<file path="config.mk">
export PLATFORM = ihp-sg13g2
export DESIGN_NAME = fir_peak_meter
export DESIGN_NICKNAME = d
export VERILOG_FILES = /design/src/rtl/fir_meter_pkg.sv /design/src/rtl/fir_peak_acc.sv /design/src/rtl/fir_peak_meter.sv
export SDC_FILE = /design/constraint.sdc
export NUM_CORES = 1
export LEC_CHECK = 0
export ABC_AREA = 1
export ABC_CLOCK_PERIOD_IN_PS = 3100
export BUFFER_PORTS_ARGS = -buffer_cell sg13g2_buf_2
export CAP_MARGIN = 20
export CELL_PAD_IN_SITES_DETAIL_PLACEMENT = 0
export CELL_PAD_IN_SITES_GLOBAL_PLACEMENT = 1
export CORE_ASPECT_RATIO = 1.2
export CORE_MARGIN = 20
export CORE_UTILIZATION = 50
export DETAILED_ROUTE_END_ITERATION = 12
export PLACE_DENSITY_LB_ADDON = 0.1
export SLEW_MARGIN = 10
export SYNTH_ARGS = -nofsm -noshare
export SYNTH_HDL_FRONTEND = slang
export SYNTH_SLANG_ARGS = --single-unit
</file>
<file path="constraint.sdc">
create_clock -name clk -period 3.1 [get_ports clk]
set_clock_uncertainty 0.05 [all_clocks]
set_input_delay 0 -clock clk [delete_from_list [all_inputs] [get_ports clk]]
set_output_delay 0 -clock clk [all_outputs]
set_load 0.03 [all_outputs]
</file>
<file path="src/rtl/fir_meter_pkg.sv">
// Shared types and helpers for the FIR output peak meter.
package fir_meter_pkg;

  typedef enum logic {IDLE, ACC} meter_state_t;

  localparam int unsigned WIN_LEN_DEFAULT = 4800;

  // Widest sample abs_u accepts; callers cast to and from their own width.
  localparam int unsigned ABS_MAXW = 64;

  // Two's-complement magnitude without saturation: the most negative value
  // maps to 2^(W-1) once the caller truncates back to W bits.
  function automatic logic [ABS_MAXW-1:0] abs_u(input logic signed [ABS_MAXW-1:0] x);
    return x[ABS_MAXW-1] ? ABS_MAXW'(-x) : ABS_MAXW'(x);
  endfunction

endpackage

</file>
<file path="src/rtl/fir_peak_acc.sv">
// Combinational running-extremum update: strict compare, ties keep the earlier index.
module fir_peak_acc #(
  parameter int unsigned DATAW  = 16,
  parameter int unsigned CNTW   = 13,
  parameter bit          IS_SIGNED = 1'b0,
  parameter bit          IS_MIN    = 1'b0
) (
  input  logic [DATAW-1:0] acc_val,
  input  logic [CNTW-1:0]  acc_idx,
  input  logic [DATAW-1:0] val,
  input  logic [CNTW-1:0]  cnt,
  output logic [DATAW-1:0] nxt_val_c,
  output logic [CNTW-1:0]  nxt_idx_c
);

  logic upd_c;

  always_comb begin
    upd_c = 1'b0;
    if (IS_SIGNED) begin
      upd_c = IS_MIN ? ($signed(val) < $signed(acc_val)) : ($signed(val) > $signed(acc_val));
    end else begin
      upd_c = IS_MIN ? (val < acc_val) : (val > acc_val);
    end
    nxt_val_c = upd_c ? val : acc_val;
    nxt_idx_c = upd_c ? cnt : acc_idx;
  end

endmodule

</file>
<file path="src/rtl/fir_peak_meter.sv">
// Per-window peak |din| meter with valid/ready result port and sticky overrun.
// Define FIR_PEAK_MINMAX_EN to add signed max_out/min_out per window.
module fir_peak_meter
  import fir_meter_pkg::*;
#(
  parameter int unsigned  DATAW   = 16,
  parameter int unsigned  WIN_LEN = WIN_LEN_DEFAULT,
  localparam int unsigned CNTW    = $clog2(WIN_LEN)
) (
  input  logic                    clk,
  input  logic                    rst,
  input  logic                    en,
  input  logic                    clear_state,
  input  logic signed [DATAW-1:0] din,
  output logic [DATAW-1:0]        peak_out,
  output logic [CNTW-1:0]         peak_idx,
  output logic                    peak_valid,
  input  logic                    peak_ready,
  output logic                    overrun
`ifdef FIR_PEAK_MINMAX_EN
  ,
  output logic signed [DATAW-1:0] max_out,
  output logic signed [DATAW-1:0] min_out
`endif
);

  localparam logic [CNTW-1:0] LAST_IDX = CNTW'(WIN_LEN - 1);

  meter_state_t     state;
  logic [CNTW-1:0]  cnt, acc_idx;
  logic [DATAW-1:0] acc_peak;

  logic [CNTW-1:0]  cnt_in_c, acc_idx_in_c, nxt_idx_c;
  logic [DATAW-1:0] acc_peak_in_c, a_c, nxt_peak_c;
  logic             idle_c, last_c, xfer_c;

  // IDLE presents a fresh window to the compare regardless of held registers.
  assign idle_c        = (state == IDLE);
  assign cnt_in_c      = idle_c ? '0 : cnt;
  assign acc_peak_in_c = idle_c ? '0 : acc_peak;
  assign acc_idx_in_c  = idle_c ? '0 : acc_idx;
  assign a_c           = DATAW'(abs_u(ABS_MAXW'(din)));
  assign last_c        = (cnt_in_c == LAST_IDX);
  assign xfer_c        = peak_valid && peak_ready;

  fir_peak_acc #(.DATAW(DATAW), .CNTW(CNTW), .IS_SIGNED(1'b0), .IS_MIN(1'b0)) u_peak (
    .acc_val   (acc_peak_in_c),
    .acc_idx   (acc_idx_in_c),
    .val       (a_c),
    .cnt       (cnt_in_c),
    .nxt_val_c (nxt_peak_c),
    .nxt_idx_c (nxt_idx_c)
  );

`ifdef FIR_PEAK_MINMAX_EN
  localparam logic [DATAW-1:0] MAX_INIT = {1'b1, {(DATAW-1){1'b0}}};
  localparam logic [DATAW-1:0] MIN_INIT = {1'b0, {(DATAW-1){1'b1}}};

  logic [DATAW-1:0] acc_max, acc_min, acc_max_in_c, acc_min_in_c, nxt_max_c, nxt_min_c;
  logic [CNTW-1:0]  max_idx_unused, min_idx_unused;

  assign acc_max_in_c = idle_c ? MAX_INIT : acc_max;
  assign acc_min_in_c = idle_c ? MIN_INIT : acc_min;

  fir_peak_acc #(.DATAW(DATAW), .CNTW(CNTW), .IS_SIGNED(1'b1), .IS_MIN(1'b0)) u_max (
    .acc_val   (acc_max_in_c),
    .acc_idx   (acc_idx_in_c),
    .val       (din),
    .cnt       (cnt_in_c),
    .nxt_val_c (nxt_max_c),
    .nxt_idx_c (max_idx_unused)
  );

  fir_peak_acc #(.DATAW(DATAW), .CNTW(CNTW), .IS_SIGNED(1'b1), .IS_MIN(1'b1)) u_min (
    .acc_val   (acc_min_in_c),
    .acc_idx   (acc_idx_in_c),
    .val       (din),
    .cnt       (cnt_in_c),
    .nxt_val_c (nxt_min_c),
    .nxt_idx_c (min_idx_unused)
  );
`endif

  always_ff @(posedge clk) begin
    if (rst) begin
      state      <= IDLE;
      cnt        <= '0;
      acc_peak   <= '0;
      acc_idx    <= '0;
      peak_out   <= '0;
      peak_idx   <= '0;
      peak_valid <= 1'b0;
      overrun    <= 1'b0;
`ifdef FIR_PEAK_MINMAX_EN
      acc_max    <= MAX_INIT;
      acc_min    <= MIN_INIT;
      max_out    <= '0;
      min_out    <= '0;
`endif
    end else begin
      if (xfer_c) peak_valid <= 1'b0;
      // clear_state drops any coincident sample but leaves the result port alone.
      if (clear_state) begin
        state    <= IDLE;
        cnt      <= '0;
        acc_peak <= '0;
        acc_idx  <= '0;
`ifdef FIR_PEAK_MINMAX_EN
        acc_max  <= MAX_INIT;
        acc_min  <= MIN_INIT;
`endif
      end else if (en) begin
        state <= ACC;
        if (last_c) begin
          peak_out   <= nxt_peak_c;
          peak_idx   <= nxt_idx_c;
          peak_valid <= 1'b1;
          if (peak_valid && !peak_ready) overrun <= 1'b1;
          cnt        <= '0;
          acc_peak   <= '0;
          acc_idx    <= '0;
`ifdef FIR_PEAK_MINMAX_EN
          max_out    <= nxt_max_c;
          min_out    <= nxt_min_c;
          acc_max    <= MAX_INIT;
          acc_min    <= MIN_INIT;
`endif
        end else begin
          cnt      <= cnt_in_c + CNTW'(1);
          acc_peak <= nxt_peak_c;
          acc_idx  <= nxt_idx_c;
`ifdef FIR_PEAK_MINMAX_EN
          acc_max  <= nxt_max_c;
          acc_min  <= nxt_min_c;
`endif
        end
      end
    end
  end

endmodule

</file>
==> impl_results.md, run 1 <==
* Status: finished, violations left
* Failing checks: fanout limit
* Highest clock rate at roughly 0.39 GHz
* Worst slack, placed at 0.5585 ns
* Max-fanout violation count at 1
* Max_slew headroom at between 90% and 100%
* Leak pwr at 423.9 nW
* Std-Cell Rows at 36
* Mux cell area share after synthesis at 0%
* Req. time, crit path at approximately 3.3 ns
* P&R area growth vs syn at 16.39%
* Sequential fraction of the synthesis area at roughly 43%
* CTS tree: built
* Clock Path Buffers at 2
* H-tree levels at 4
* CP endpoint kind: register
* Tap cells at 0
* Min Hold Slack at 0.01218 ns
* Synth area leader: dfrbpq_1
* Setup TNS at 0 ns
* Unique masters post-synth at 30
* Xor/xnor share of the synthesized area at between 2 and 2.5%
* Vias per std cell at roughly 5.4
* Die height at between 150 and 200 µm
* Pwr/cell area at ~220 mW/mm²
* Slew of the pin with the lowest slew margin at ~0.24 ns
* Final setup margin at 0.5149 ns
* Most frequent cells in the layout: nand2_1 (153), nand3_1 (77), a21oi_1 (75), dfrbpq_1 (74), tiehi (74)
* Seq cells post-synth at between 70 and 80
* Critical Path Fanout Max at 8
* Startpoint types: input port
* Fin crit share at 83.39%
* Cell Count, Final, Fillers Out at 781
* Clock transition at the registers of the reported paths at about 0.03 ns
* DR WL/cell at between 20 and 25 µm
* Max-cap violations at 0
* Max stage delay cell, worst path: dlygate4sd3_1
* VDD IR-drop max at 4.657 mV
* I/O pins at 52
* Starting Density at 52.50%
* Largest family of logic cells by synthesized area: simple AND/OR/NAND/NOR gates
* Cell area after synthesis at ~0.0084 mm²
* Total chip power at approximately 2.2 mW
* Synth area leaders: dfrbpq_1 (43%), nand2_1 (13%), nand3_1 (8.3%)
* GPL Wtd Cong at just over 0.5
* Unrepaired setup endpoints after global routing: false
* DP Cell Count at between 700 and 800
* Yosys top cell area share at between 40% and 50%
* Final setup violation count at 0
* Final Hold Fails at 0
* Max incr delay on CP at ~0.36 ns
* Share of layout cells above drive strength 1 at approximately an eighth
* Core ar. at roughly 0.016 mm²
* Clock latency on the worst-skew pair at roughly 0.34 ns
* Nets@finish at about 800
* Metal4 WL at around 430 µm
* Drt first pass iters at 4
* Simple-gate share of the synthesized area at a little under a third
* Hold crit path type: in -> reg
* CP arrival at ~2.8 ns
* Post-Syn Instances at just over 600
* Dpl hpwl at ~13 mm
* Cts repair resizes at 0
* Via count at ~4200
* Tmin final at 2.585 ns
* Antenna diodes at 0
* Number of global-route vias before repair at roughly 4300
* Die ar. at 0.02890 mm²
* First-pass GRT wire length at 25.68 mm
* GRT Total Usage at approximately 7.7%
* Final Slew Violations at 0
* Clock sinks at 74
* Initial DRC count at around 160
* Crit-path cells: dlygate4sd3_1, buf_2, nor2_2, nand4_1, nor3_2, nand4_1, nor3_2, nand4_1, nand2_2, nor2b_2, nand3_1, nor2_2, nand3_1, buf_1, buf_1, buf_1, nand3_1, nand3_1, a21oi_2
* Most frequent CP cell: nand3_1
* Compound-Gate Fraction of Synth Area at between 10% and 20%
* Commonest non-fill, non-tap cell in the layout: nand2_1
* Final WL at 16.16 mm
* Root buffer cell: buf_4
* Length of routed wiring on Metal2 at between 9 and 10 mm
* WL Metal3 at roughly 6.7 mm
* Detailed-route DRC error count at 0
* Antenna-violating nets left at 0
* Top_reg_cell synth: dfrbpq_1
* Ys Warns at 1
* Max layer used: Metal4
* Synthesized area per cell at 13.78 µm²
* Number of port buffers at 51
* CTS buffer count at 17
* Initial antenna violation count at 0
* Largest net degree at the start of global routing at 17
* Fillers at a little over 900
* Setup CP Type: in -> reg
* Die width at about 160 µm
* Remaining global-route overflow at 0
[path summary, 6_finish.rpt]
| kind | startpoint | endpoint | slack [ns] | cells after the start |
|---|---|---|---|---|
| setup / recovery | din[0] | acc_idx[9] | 0.51 | 19 |
| hold / removal | din[11] | peak_out[15] | 0.01 | 6 |
| setup reg to reg | state | peak_idx[10] | 0.81 | 15 |
| hold reg to reg | acc_peak[4] | acc_peak[4] | 0.26 | 2 |
[critical path: cells and delay by family]
family                 cells  cell delay, ns
AOI/OAI and AO/OA          1            0.08
buffers and inverters      5            0.98
and+or+nand+nor           13            1.70
[report_power, final]
part	internal (mW)	switching, mW
Sequential	1.31	0.00489
Clock	0.395	0.267
Combinational	0.0704	0.143
Total	1.78	0.415
[timing repair]
item                                    4_1_cts  5_1_grt
setup buffers                                 0        0
endpoints found under the hold margin        13        0
endpoints found under the setup margin        0        0
hold buffers                                 10        0
[through the flow]
stage	util, %	cell area, µm²
floorplan	-	8965
global placement	57.44	9230
detailed placement	57.44	9230
CTS	61.10	9818
global route	61.10	9818
finish	61.10	9818
[cell usage after synthesis, drive strengths merged, types with 8 or more instances]
master,count
nand2,176
a21oi,77
nand3,77
dfrbpq,74
inv,47
o21ai,44
buf,37
nor2,22
xnor2,12
nand2b,10
nor2b,8
[flip-flops by register name, indices dropped and copies added (netlist names)]
signal,flops
acc_idx,13
acc_peak,16
cnt,13
overrun,1
peak_idx,13
peak_out,16
peak_valid,1
state,1
[logic make-up (layout without fill, tap and decap cells)]
group | after synthesis | in the layout
AND/OR/NAND/NOR | 310 | 310
AO/OA/AOI/OAI | 128 | 128
buffers and inverters | 85 | 181
flip-flops | 74 | 74
XOR/XNOR | 14 | 14
other | 1 | 74
[layout make-up]
class	count	area, µm²	share of cell area, %
multi-input cells	452	3983	40.57
clock buffers	17	391.9	3.992
inverters	47	257.6	2.624
tie cells	74	537.1	5.470
flip-flops and latches	74	3625	36.92
repair buffers	111	990.7	10.09
clock inverters	6	32.66	0.3327
[metal layers]
metal | GRT usage (%) | vias to the layer above
Metal4 | 0 | 0
Metal3 | 11.53 | 71
Metal1 | - | 2324
Metal5 | 0 | -
Metal2 | 20.14 | 1842
Power figures use the tool's default switching activity.
==> run 2: changes to the inputs <==
--- a/config.mk
+++ b/config.mk
@@ -6,14 +6,14 @@
 export NUM_CORES = 1
 export LEC_CHECK = 0
 export ABC_AREA = 1
-export ABC_CLOCK_PERIOD_IN_PS = 3100
+export ABC_CLOCK_PERIOD_IN_PS = 2400
 export BUFFER_PORTS_ARGS = -buffer_cell sg13g2_buf_2
 export CAP_MARGIN = 20
 export CELL_PAD_IN_SITES_DETAIL_PLACEMENT = 0
 export CELL_PAD_IN_SITES_GLOBAL_PLACEMENT = 1
 export CORE_ASPECT_RATIO = 1.2
 export CORE_MARGIN = 20
-export CORE_UTILIZATION = 50
+export CORE_UTILIZATION = 46
 export DETAILED_ROUTE_END_ITERATION = 12
 export PLACE_DENSITY_LB_ADDON = 0.1
 export SLEW_MARGIN = 10
==> constraint.sdc (replaced) <==
create_clock -name clk -period 2.4 [get_ports clk]
set_clock_uncertainty 0.05 [all_clocks]
set_input_delay 0 -clock clk [delete_from_list [all_inputs] [get_ports clk]]
set_output_delay 0 -clock clk [all_outputs]
set_load 0.03 [all_outputs]
==> run 2 against run 1 <==
  * The run still ends with fanout limit unresolved
  * Via count is 3.3% higher
  * Clock power grew 110%
  * Register-to-register slack worse by 0.50 ns
  * Largest cell class unchanged
==> impl_results.md, run 2 (synthesis gave the netlist of run 1 again) <==
* Status: finished, violations left
* Failing checks: fanout limit
* Final WL at approximately 16 mm
* Most frequent cells in the layout: nand2_1 (153), nand3_1 (77), a21oi_1 (75), dfrbpq_1 (74), tiehi (74)
* Tap cells at 0
* Sw Share at ~18%
* Initial antenna violation count at 0
* Req. time, crit path at between 2 and 3 ns
* Power share of the combinational group at approximately 8.4%
* P_sw at around 610 µW
* Max-cap violations at 0
* Number of global-route vias before repair at between 4000 and 5000
* Std-Cell Rows at 38
* Final Slew Violations at 0
* Worst-case reg-to-reg path depth at 13
* Root buffer cell: buf_8
* Fin crit share at slightly below 90%
* Startpoint types: register
* Share of layout cells above drive strength 1 at 14.90%
* P&R area growth vs syn at 22.01%
* Nets@finish at about 800
* Reg power frac at 49.9%
* CP endpoint kind: register
* Pwr/cell area at roughly 330 mW/mm²
* Worst reg2reg startpoint: state
* Starting Density at a little under half
* Tmin final at 2.091 ns
* Clk network pwr share at about two fifths
* Number of port buffers at slightly above 50
* Final Hold Fails at 0
* H-tree levels at 4
* Setup TNS at 0 ns
* Clock Path Buffers at 2
* Detailed-route DRC error count at 0
* GPL Wtd Cong at approximately 0.47
* Reg2reg setup slack at approximately 0.31 ns
* First-pass GRT wire length at approximately 26 mm
* GRT Total Usage at 7.346%
* Highest clock rate at approximately 0.48 GHz
* I/O pins at 52
* Critical Path Fanout Max at 8
* Top flop regs: acc_peak (16), peak_out (16)
* Worst setup path endpoint: acc_idx[8]
* Worst slack, placed at -0.03076 ns
* Fillers at between 1000 and 1500
* Final setup violation count at 0
* Cts repair resizes at 0
* CTS buffer count at 17
* Unrepaired setup endpoints after global routing: false
* Die height at ~190 µm
* DR WL/cell at between 20 and 25 µm
* Final setup margin at between 0.3 and 0.4 ns
* Initial DRC count at about 180
* Worst Setup SP: state
* Max-fanout violation count at 1
* Slew of the pin with the lowest slew margin at ~0.21 ns
* Storage cell area at 0.003625 mm²
* Clock transition at the registers of the reported paths at 0.03 ns
* Die ar. at between 0.03 and 0.04 mm²
* Leak pwr at approximately 510 nW
* Drt first pass iters at 5
* Core ar. at ~0.018 mm²
* Antenna-violating nets left at 0
* Largest net degree at the start of global routing at 17
* CTS tree: built
* Via count at approximately 4400
* Clock latency on the worst-skew pair at roughly 0.30 ns
* Clock sinks at 74
* Antenna diodes at 0
* CP arrival at ~2.2 ns
* Dpl hpwl at 13.18 mm
* Worst R2R End: acc_idx[8]
* P_int at between 2 and 3 mW
* Hold crit path type: in -> reg
* Total chip power at 3.413 mW
* Min Hold Slack at around 0.038 ns
* Remaining global-route overflow at 0
* VDD IR-drop max at 5.981 mV
* Setup CP Type: reg -> reg
* Area of the multi-input gates at about 0.0040 mm²
* Vias per std cell at about 5.6
* Max_slew headroom at around nine tenths
* Commonest non-fill, non-tap cell in the layout: nand2_1
* Die width at 163.6 µm
==> run 2: cell types whose count changed in the layout (fill, tap and decap cells not counted), sizes merged <==
cell / previous run / this run
dlygate4sd3: 10 / 5
buf: 118 / 127
==> run 2: how the worst min path moves through the flow <==
stage / startpoint / endpoint / slack (ns) / cells past startpoint
6_report: din[0] / peak_out[0] / 0.04 / 5
5_1_grt: din[0] / peak_out[0] / 0.03 / 5
3_3_place_gp: rst / peak_valid / 0.09 / 2
3_5_place_dp: rst / peak_valid / 0.1 / 2
2_1_floorplan: rst / overrun / 0.003 / 1
4_1_cts: din[0] / peak_out[0] / 0.01 / 5
==> run 2: area by class of cell <==
cell class                 instances  share of cell area (%)
tie                               74                   5.219
timing repair buffer             115                   10.75
sequential                        74                   35.23
clock inverter                     6                  0.3173
clock buffer                      17                   7.281
multi-input combinational        452                   38.70
inverter                          47                   2.504
==> run 2: power groups by stage <==
stage	logic (mW)	clock network (mW)	registers, mW
finish	0.287	1.42	1.70
global route	0.323	1.50	1.70
CTS	0.280	1.46	1.70
detailed placement	0.274	0	1.72
global placement	0.271	0	1.72
floorplan	0.224	0	1.71
==> run 2: metrics by stage <==
stage | std cells | util, % | cell area (µm²)
final | 785 | 58.08 | 10290
after global routing | 785 | 58.08 | 10290
after CTS | 779 | 57.78 | 10240
after detailed placement | 751 | 52.91 | 9375
after global placement | 751 | 52.91 | 9375
after floorplan | 685 | - | 8965
==> run 2: layer usage <==
metal | share of wire (%) | track usage, % | wire (µm)
Metal2 | 55 | 19.06 | 9021
Metal3 | 42 | 11.13 | 6897
Metal4 | 3.2 | 0 | 530
Metal5 | 0 | 0 | 0
==> run 2: worst max-delay path: stages, from the launching register on <==
cell and delay [ns]:
dfrbpq_1 0.25, buf_2 0.16, nand2_1 0.12, nand2b_1 0.07
o21ai_1 0.08, nor3_1 0.13, nand3_1 0.14, nor3_1 0.20
nand3_1 0.17, buf_2 0.14, buf_1 0.16, nand3_1 0.11
nand3_1 0.09, a21oi_1 0.08
==> run 2: timing repair <==
action / in CTS / in global routing
hold endpoints to repair: 14 / 0
endpoints found under the setup margin: 0 / 27
setup buffers: 0 / 6
hold buffers: 5 / 0
==> run 3: changes to the inputs <==
--- a/config.mk
+++ b/config.mk
@@ -6,15 +6,16 @@
 export NUM_CORES = 1
 export LEC_CHECK = 0
 export ABC_AREA = 1
-export ABC_CLOCK_PERIOD_IN_PS = 2400
+export ABC_CLOCK_PERIOD_IN_PS = 1700
 export BUFFER_PORTS_ARGS = -buffer_cell sg13g2_buf_2
 export CAP_MARGIN = 20
 export CELL_PAD_IN_SITES_DETAIL_PLACEMENT = 0
 export CELL_PAD_IN_SITES_GLOBAL_PLACEMENT = 1
 export CORE_ASPECT_RATIO = 1.2
 export CORE_MARGIN = 20
-export CORE_UTILIZATION = 46
+export CORE_UTILIZATION = 42
 export DETAILED_ROUTE_END_ITERATION = 12
+export MAX_ROUTING_LAYER = Metal4
 export PLACE_DENSITY_LB_ADDON = 0.1
 export SLEW_MARGIN = 10
 export SYNTH_ARGS = -nofsm -noshare
==> constraint.sdc (replaced) <==
create_clock -name clk -period 1.7 [get_ports clk]
set_clock_uncertainty 0.05 [all_clocks]
set_input_delay 0 -clock clk [delete_from_list [all_inputs] [get_ports clk]]
set_output_delay 0 -clock clk [all_outputs]
set_load 0.03 [all_outputs]
==> run 3 against run 2 <==
  * The flow finishes with violations (fanout limit, setup timing)
  * Final cell count grew 11%
  * Cell area increased by 11%
  * Highest routed layer unchanged
  * Register-to-register slack lost 0.40 ns
  * Critical path type is now in -> reg
  * Utilization rose by 0.38 points
  * Largest power group unchanged
  * Total power up 45%
  * Setup slack worse by 0.51 ns
==> impl_results.md, run 3 (synthesis gave the netlist of run 1 again) <==
* Drt first pass iters at 4
* Slew of the pin with the lowest slew margin at 0.2275 ns
* Hold_sp: din[0]
* Clock latency on the worst-skew pair at approximately 0.3 ns
* Unrepaired setup endpoints after global routing: true
* Starting Density at a little over two fifths
* Number of global-route vias before repair at ~4700
* Final setup violation count at 56
* Max_slew headroom at about 90%
* Remaining global-route overflow at 0
* Final WL at 17.72 mm
* Max-cap violations at 0
* DR WL/cell at 20.42 µm
* VDD IR-drop max at between 9 and 10 mV
* Clock sinks at between 70 and 80
* First-pass GRT wire length at roughly 28 mm
* Worst Setup SP: din[3]
* Tmin final at about 1.9 ns
* Req. time, crit path at around 1.8 ns
* Core ar. at a little under 0.02 mm²
* Std-Cell Rows at 40
* Share of layout cells above drive strength 1 at 21.66%
* Setup CP Type: in -> reg
* Die width at ~170 µm
* Dpl hpwl at between 10 and 15 mm
* Max-fanout violation count at 1
* Nets@finish at around 900
* Fin crit share at 111.7%
* Antenna-violating nets left at 0
* Die height at approximately 200 µm
* GRT Total Usage at between 10% and 20%
* Worst reg2reg startpoint: state
* Final core utilization at 58.46%
* Vias per std cell at around 5.2
* Root buffer cell: buf_8
* CTS tree: built
* P&R area growth vs syn at 35.30%
* Failing checks: fanout limit, setup timing
* Tap cells at 0
* Hold crit path type: in -> reg
* Largest net degree at the start of global routing at 17
* Initial antenna violation count at 0
* Initial DRC count at 236
* Number of port buffers at 51
* CP endpoint kind: register
* Die ar. at 0.03307 mm²
* Via count at 4547
* Clock Path Buffers at 2
* H-tree levels at 4
* Final Hold Fails at 0
* GPL Wtd Cong at between 0.6 and 0.7
* Critical Path Fanout Max at 6
* Most frequent cells in the layout: nand2_1 (124), buf_1 (110), nand3_1 (77), tiehi (74), dfrbpq_1 (73)
* Final Slew Violations at 0
* Fillers at between 1000 and 1500
* Top flop regs: acc_peak (16), peak_out (16)
* Startpoint types: input port
* Total chip power at 4.948 mW
* Commonest non-fill, non-tap cell in the layout: nand2_1
* CP arrival at between 2 and 2.5 ns
* Leak pwr at around 570 nW
* Status: finished, violations left
* Highest clock rate at between 0.5 and 0.6 GHz
* Clock transition at the registers of the reported paths at about 0.030 ns
* Detailed-route DRC error count at 0
* Final setup margin at -0.1995 ns
* I/O pins at 52
* CTS buffer count at 17
* Antenna diodes at 0
* Pwr/cell area at between 400 and 500 mW/mm²
## run 3: cell count changes in the layout (fill, tap and decap cells not counted), moves of 2 or more
cell	before	now
a21oi_1	75	57
a21oi_2	2	20
buf_1	42	110
buf_16	16	19
buf_2	59	61
buf_8	7	18
inv_1	52	50
inv_2	1	3
nand2_1	153	124
nand2_2	23	52
nor2_1	19	16
nor2_2	3	6
## run 3: final cells by class
cell class              instances  area (µm²)  area share (%)
clock inverters                 6       32.66          0.2862
clock buffers                  17       749.3           6.566
multi-input cells             452        4208           36.87
tie cells                      74       537.1           4.706
repair buffers                198        1998           17.50
inverters                      47       261.3           2.289
flip-flops and latches         74        3627           31.78
## run 3: worst paths after layout
kind                            depth (start not counted)     endpoint  slack (ns)
worst max-delay path                                   22   acc_idx[4]       -0.20
worst max register to register                         16   acc_idx[4]       -0.09
worst min-delay path                                    6  peak_out[0]        0.11
worst min register to register                          2  acc_peak[2]        0.25
## run 3: repair_timing
action / 4_1_cts / 5_1_grt
endpoints found under the hold margin: 13 / 0
resized for setup: 42 / 37
setup buffers: 6 / 7
pin swaps: 24 / 13
hold buffers: 4 / 0
endpoints found under the setup margin: 61 / 63
## run 3: critical path, stage by stage
cell and delay (ns):
buf_2 0.06, inv_1 0.04, nand4_1 0.11, buf_2 0.11, nor3_2 0.09, nand4_1 0.18, nor3_2 0.12, buf_1 0.11
nand3_1 0.09, nand2_1 0.05, nand2_1 0.06, nand3_1 0.07, nand3_1 0.16, nor2_2 0.09, nand3_1 0.10, nand2_2 0.08
nand2_2 0.10, buf_8 0.11, buf_8 0.08, nand2_2 0.04, nand3_1 0.08, a21oi_1 0.08
## run 3: through the flow
step                instances  TNS [ns]  setup slack, ns  cell area, µm²  hold WS, ns
global route              868    -18.52          -0.3770           11410       0.1171
floorplan                 685    -6.706          -0.1600            8969     0.002717
global placement          828    -25.45          -0.4876           10040      0.09176
detailed placement        828    -26.60          -0.5114           10040      0.09863
CTS                       861    -6.513          -0.1452           11160      0.09360
finish                    868    -8.535          -0.1995           11410       0.1098
## run 3: report_power, final
part	internal [mW]	switching, mW
logic	0.215	0.303
registers	2.39	0.00934
clock network	1.42	0.610
total	4.03	0.922
## run 3: routing by layer
layer | part of all wire [%] | track usage [%] | wire length [µm]
Metal2 | 57 | 19.11 | 10140
Metal3 | 41 | 11.28 | 7311
Metal4 | 1.5 | 0.1090 | 272
Metal5 | 0 | - | 0
